$ cat src/rtl/tim_pkg.sv
// Shared types for the tightly-integrated-memory requester: word geometry and
// the response record carried through the response queue.
package tim_pkg;

  localparam int TIM_WORD_W = 32;
  localparam int TIM_LANES  = 4;

  typedef struct packed {
    logic                  write;
    logic [TIM_WORD_W-1:0] data;
  } tim_rsp_t;

  // Writes return zero data; the array output is meaningless after a write.
  function automatic logic [TIM_WORD_W-1:0] tim_rsp_data(
    input logic                  write,
    input logic [TIM_WORD_W-1:0] rdata
  );
    return write ? {TIM_WORD_W{1'b0}} : rdata;
  endfunction

endpackage

$ cat src/rtl/tim_rsp_fifo.sv
// Flow-through response FIFO: when empty, an incoming entry is visible on the
// output in the same cycle and bypasses storage if consumed immediately.
module tim_rsp_fifo
  import tim_pkg::*;
#(
  parameter int DEPTH = 2,
  localparam int CNT_W = $clog2(DEPTH + 1),
  localparam int PTR_W = (DEPTH > 1) ? $clog2(DEPTH) : 1
) (
  input  logic             clock,
  input  logic             reset_n,
  input  logic             enq_valid,
  input  tim_rsp_t         enq_data,
  output logic             deq_valid,
  input  logic             deq_ready,
  output tim_rsp_t         deq_data,
  output logic [CNT_W-1:0] occ
);

  tim_rsp_t         mem_r [DEPTH];
  logic [PTR_W-1:0] wr_ptr_r;
  logic [PTR_W-1:0] rd_ptr_r;
  logic [CNT_W-1:0] occ_r;
  logic             empty_s;
  logic             bypass_s;
  logic             push_s;
  logic             pop_s;

  // Pointers wrap explicitly so non-power-of-two depths work.
  function automatic logic [PTR_W-1:0] next_ptr(input logic [PTR_W-1:0] ptr);
    if (ptr == PTR_W'(DEPTH - 1)) begin
      return {PTR_W{1'b0}};
    end else begin
      return ptr + PTR_W'(1);
    end
  endfunction

  // Handshake decode and output selection between head entry and bypass.
  always_comb begin
    empty_s   = (occ_r == {CNT_W{1'b0}});
    bypass_s  = empty_s & enq_valid & deq_ready;
    push_s    = enq_valid & ~bypass_s;
    pop_s     = ~empty_s & deq_ready;
    deq_valid = ~empty_s | enq_valid;
    if (empty_s) begin
      deq_data = enq_data;
    end else begin
      deq_data = mem_r[rd_ptr_r];
    end
    occ = occ_r;
  end

  // Storage, pointers and occupancy.
  always_ff @(posedge clock or negedge reset_n) begin
    if (!reset_n) begin
      wr_ptr_r <= {PTR_W{1'b0}};
      rd_ptr_r <= {PTR_W{1'b0}};
      occ_r    <= {CNT_W{1'b0}};
      for (int i = 0; i < DEPTH; i++) begin
        mem_r[i] <= '{write: 1'b0, data: {TIM_WORD_W{1'b0}}};
      end
    end else begin
      if (push_s) begin
        mem_r[wr_ptr_r] <= enq_data;
        wr_ptr_r        <= next_ptr(wr_ptr_r);
      end
      if (pop_s) begin
        rd_ptr_r <= next_ptr(rd_ptr_r);
      end
      case ({push_s, pop_s})
        2'b10:   occ_r <= occ_r + CNT_W'(1);
        2'b01:   occ_r <= occ_r - CNT_W'(1);
        default: occ_r <= occ_r;
      endcase
    end
  end

endmodule

$ cat src/rtl/tim_array_requester.sv
// Initiator-side controller for the TIM data array: maps accepted requests onto
// the array port and returns one in-order response per request.
module tim_array_requester
  import tim_pkg::*;
#(
  parameter int ADDR_W    = 14,
  parameter int RSP_DEPTH = 2
) (
  input  logic                  clock,
  input  logic                  reset_n,
  input  logic                  req_valid,
  output logic                  req_ready,
  input  logic                  req_write,
  input  logic [ADDR_W-1:0]     req_addr,
  input  logic [TIM_LANES-1:0]  req_mask,
  input  logic [TIM_WORD_W-1:0] req_data,
  output logic                  rsp_valid,
  input  logic                  rsp_ready,
  output logic                  rsp_write,
  output logic [TIM_WORD_W-1:0] rsp_data,
  output logic                  arr_en,
  output logic                  arr_wen,
  output logic [ADDR_W-3:0]     arr_addr,
  output logic [TIM_LANES-1:0]  arr_mask,
  output logic [TIM_WORD_W-1:0] arr_wdata,
  input  logic [TIM_WORD_W-1:0] arr_rdata
);

  localparam int CNT_W = $clog2(RSP_DEPTH + 1);

  logic             inflight_r;
  logic             inflight_write_r;
  logic [CNT_W-1:0] occ_s;
  logic [CNT_W:0]   pending_s;
  logic             fire_s;
  tim_rsp_t         stage_s;
  tim_rsp_t         head_s;

  // Accept and array mapping; ready depends on registered state only, so every
  // accepted request is guaranteed a queue slot.
  always_comb begin
    pending_s = {1'b0, occ_s} + {{CNT_W{1'b0}}, inflight_r};
    req_ready = (pending_s < (CNT_W + 1)'(RSP_DEPTH));
    fire_s    = req_valid & req_ready & reset_n;
    arr_en    = fire_s;
    arr_wen   = fire_s & req_write;
    arr_addr  = req_addr[ADDR_W-1:2];
    arr_mask  = req_mask;
    arr_wdata = req_data;
    stage_s   = '{write: inflight_write_r,
                  data:  tim_rsp_data(inflight_write_r, arr_rdata)};
    rsp_write = head_s.write;
    rsp_data  = head_s.data;
  end

  // In-flight stage: marks the cycle in which array read data is valid.
  always_ff @(posedge clock or negedge reset_n) begin
    if (!reset_n) begin
      inflight_r       <= 1'b0;
      inflight_write_r <= 1'b0;
    end else begin
      inflight_r       <= fire_s;
      inflight_write_r <= req_write;
    end
  end

  tim_rsp_fifo #(
    .DEPTH (RSP_DEPTH)
  ) u_rsp_fifo (
    .clock     (clock),
    .reset_n   (reset_n),
    .enq_valid (inflight_r),
    .enq_data  (stage_s),
    .deq_valid (rsp_valid),
    .deq_ready (rsp_ready),
    .deq_data  (head_s),
    .occ       (occ_s)
  );

endmodule

$ cat config.mk
export PLATFORM = ihp-sg13g2
export DESIGN_NAME = tim_array_requester
export DESIGN_NICKNAME = d
export VERILOG_FILES = /design/src/rtl/tim_pkg.sv /design/src/rtl/tim_rsp_fifo.sv /design/src/rtl/tim_array_requester.sv
export SDC_FILE = /design/constraint.sdc
export NUM_CORES = 1
export LEC_CHECK = 0
export BUFFER_PORTS_ARGS = -buffer_cell sg13g2_buf_4
export CORE_AREA = 20 20 147 150
export DETAILED_ROUTE_END_ITERATION = 12
export DIE_AREA = 0 0 167 170
export PLACE_DENSITY = 0.76
export SETUP_SLACK_MARGIN = 0.15
export SYNTH_ARGS = -nofsm -noshare
export SYNTH_HDL_FRONTEND = slang
export SYNTH_SLANG_ARGS = --single-unit
$ cat constraint.sdc
create_clock -name clock -period 0.9 [get_ports clock]
set_input_delay 0.18 -clock clock [delete_from_list [all_inputs] [get_ports clock]]
set_output_delay 0.18 -clock clock [all_outputs]
set_load 0.03 [all_outputs]
==> flow_summary.ini <==
[sta]
setup_viol = 103
rsz0062_at_grt = yes
period_share = 1.46
fmax_mhz = 760
worst_pin_slew_ns = 0.238
relSlewSlack = 0.905
skew_ns = 0.00270
finalSetupTns_ns = -27.68
final_max_slew_viol_count = 0
min_period_ns = 1.32
finalHoldViolations = 0
drv_fanout = 1
fin_hold_ws_ns = 0.101
setup_slack_ns = -0.416

[critical_path]
cp_cell_sequence = nor2_2 -> buf_8 -> buf_16 -> nand2_2 -> o21ai_1 -> buf_4
path_max_fanout = 7
rr_endpoint = u_rsp_fifo.mem_r[37]
timing.reg2reg.worst_path_depth = 8
cp_data_arrival_time_ns = 1.14
cp-end-kind = output port
slowest_stage = dfrbpq_2
required_ns = 0.72
reg2reg_from = u_rsp_fifo.occ[1]
rrSetupSlack_ns = -0.25
crit_family = buffers and inverters
path_buf_inv = 3
cp.depth = 6
crit_path_start_kind = flop
critPathLaunch = u_rsp_fifo.occ[1]
max_stage_delay_ns = 0.19
cp-endpoint = rsp_data[6]
path_class = reg2out

[yosys]
ys_types = 20
syn_inst = 402
synth_area_per_cell_um2 = 17.6
synth_top_area_frac = 0.499
ys_warn_count = 1
syn_area_um2 = 7070
synth.most_common_cell = dfrbpq_1
synth_top_flop_cell = dfrbpq_1
synth_top_cell_by_area = dfrbpq_1
synth_area_leaders = dfrbpq_1, mux2_1, nor2b_1
synth_seq_cells = 72
synth_nets = 489
synth.top_cells.by_count = dfrbpq_1, mux2_1, nor2b_1
seq_area_frac_synth = 0.499

[floorplan]
die_area_um2 = 28400
initial_utilization = 0.447
coreArea_um2 = 15800
tap_cells = 0
io_pins = 172
fp-row-count = 33
fp.dieH_um = 170
die_x_um = 167

[power_and_ir_drop]
cellPowerDensity_nw_per_um2 = 1590
p_leak_nw = 467
vdd_drop_max_mv = 28.6

[finish]
fin_nets = 630
synthToLayoutAreaGrowth_pct = 43.0
num_antenna_cells = 0
design_area_um2 = 10100
fillers = 736
layout-drive-gt1-share = 0.399

[global_route]
overflow = 0
grt_pass1_wl_um = 23000
grt_pass1_vias = 3486
antenna_found_initial = 0
grt_max_degree = 17
globalRouteTotalUtil = 0.0716

[route]
antenna_left = 0
first_pass_iters = 4
vias_per_cell = 5.78
wirelength_um = 14800
drtIter0Drc = 155
wl_per_cell_um = 26.5
drc = 0
vias = 3215

[place]
portBuffers = 73
placed_area_um2 = 8680
hpwl_um = 10600
gp_congestion = 0.522

[cts]
cts_buffer_depth = 2
htreeDepth = 4
insertion_delay_ns = 0.33
cts_tree = built
numCtsBuffers = 17
path_clk_slew_ns = 0.03
cts_root_buf = buf_4
cts.sinks = 72

[run_status]
status = complete, but fails checks
violations = max-fanout violations, negative setup slack

[min_path]
hp-class = in2reg

[job]
drv_cap = 0
cell usage in the layout, fill, tap and decap left out, types with 2 or more instances in the layout:
cell	instances
buf_8	53
nand2_2	26
dfrbpq_2	5
nand2_1	11
buf_16	10
buf_2	16
dfrbpq_1	67
buf_1	63
nand2b_1	2
o21ai_1	35
nor2b_1	45
inv_1	8
buf_4	78
a21oi_1	31
nor2b_2	21
mux2_1	66
a21oi_2	8
power by group:
group	internal (mW)	total, mW	switching [mW]
logic	4.05	6.98	2.93
clock network	1.45	2.37	0.913
registers	6.29	6.79	0.493
worst min path at each step:
| stage | endpoint | start | cells past startpoint | slack [ns] |
|---|---|---|---|---|
| 2_1_floorplan | inflight_write_r | req_write | 0 | 0.21 |
| 3_3_place_gp | inflight_write_r | req_write | 1 | 0.28 |
| 3_5_place_dp | inflight_write_r | req_write | 1 | 0.28 |
| 4_1_cts | inflight_r | req_valid | 3 | 0.09 |
| 5_1_grt | inflight_r | req_valid | 3 | 0.08 |
| 6_report | inflight_r | req_valid | 3 | 0.10 |
worst min-delay path, stage by stage:
cell and delay, ns:
buf_4 0.06, and3_2 0.09, buf_1 0.07
cell type report:
cell class / count / area, µm² / area share
repair buffers: 197 / 3010 / 0.298
flip-flops and latches: 72 / 3540 / 0.350
clock inverters: 8 / 43.5 / 0.00430
multi-input cells: 254 / 3080 / 0.304
clock buffers: 24 / 443 / 0.0438
inverters: 1 / 7.26 / 0.000717
sequential cells by signal, summed over array words and instances (netlist names):
name,cells
u_rsp_fifo.occ,2
inflight_write_r,1
u_rsp_fifo.rd_ptr_r,1
inflight_r,1
u_rsp_fifo.wr_ptr_r,1
u_rsp_fifo.mem_r,66
metrics by stage:
stage	total power [mW]	setup slack (ns)	utilization	cells
global placement	12.1	-0.0696	0.549	502
global route	16.8	-0.494	0.640	556
finish	16.1	-0.416	0.640	556
detailed placement	12.3	-0.0860	0.549	502
floorplan	10.6	-0.0325	-	402
CTS	15.8	-0.429	0.627	551
logic make-up after synthesis:
logic type / after synthesis / share of synthesized area
AO/OA/AOI/OAI: 75 / 0.0980
XOR/XNOR: 2 / 0.00410
buffers and inverters: 76 / 0.0962
flip-flops: 72 / 0.499
multiplexers: 66 / 0.169
AND/OR/NAND/NOR: 111 / 0.134
metal layers:
layer / up-vias / wire, µm / share of wire / GRT usage
Metal1: 1659 / - / - / -
Metal4: 2 / 385 / 0.026 / 0.00322
Metal2: 1465 / 8350 / 0.57 / 0.189
Metal3: 89 / 6010 / 0.41 / 0.106
Metal5: - / 11 / 0.00075 / 0
timing repair:
item | in CTS | in global routing
endpoints found under the hold margin | 1 | 0
hold buffers | 1 | 0
setup endpoints to repair | 104 | 108
pin swaps | 10 | 13
setup buffers | 16 | 5
gates resized for setup | 75 | 37
No activity file was read; power rests on OpenSTA's default activity.
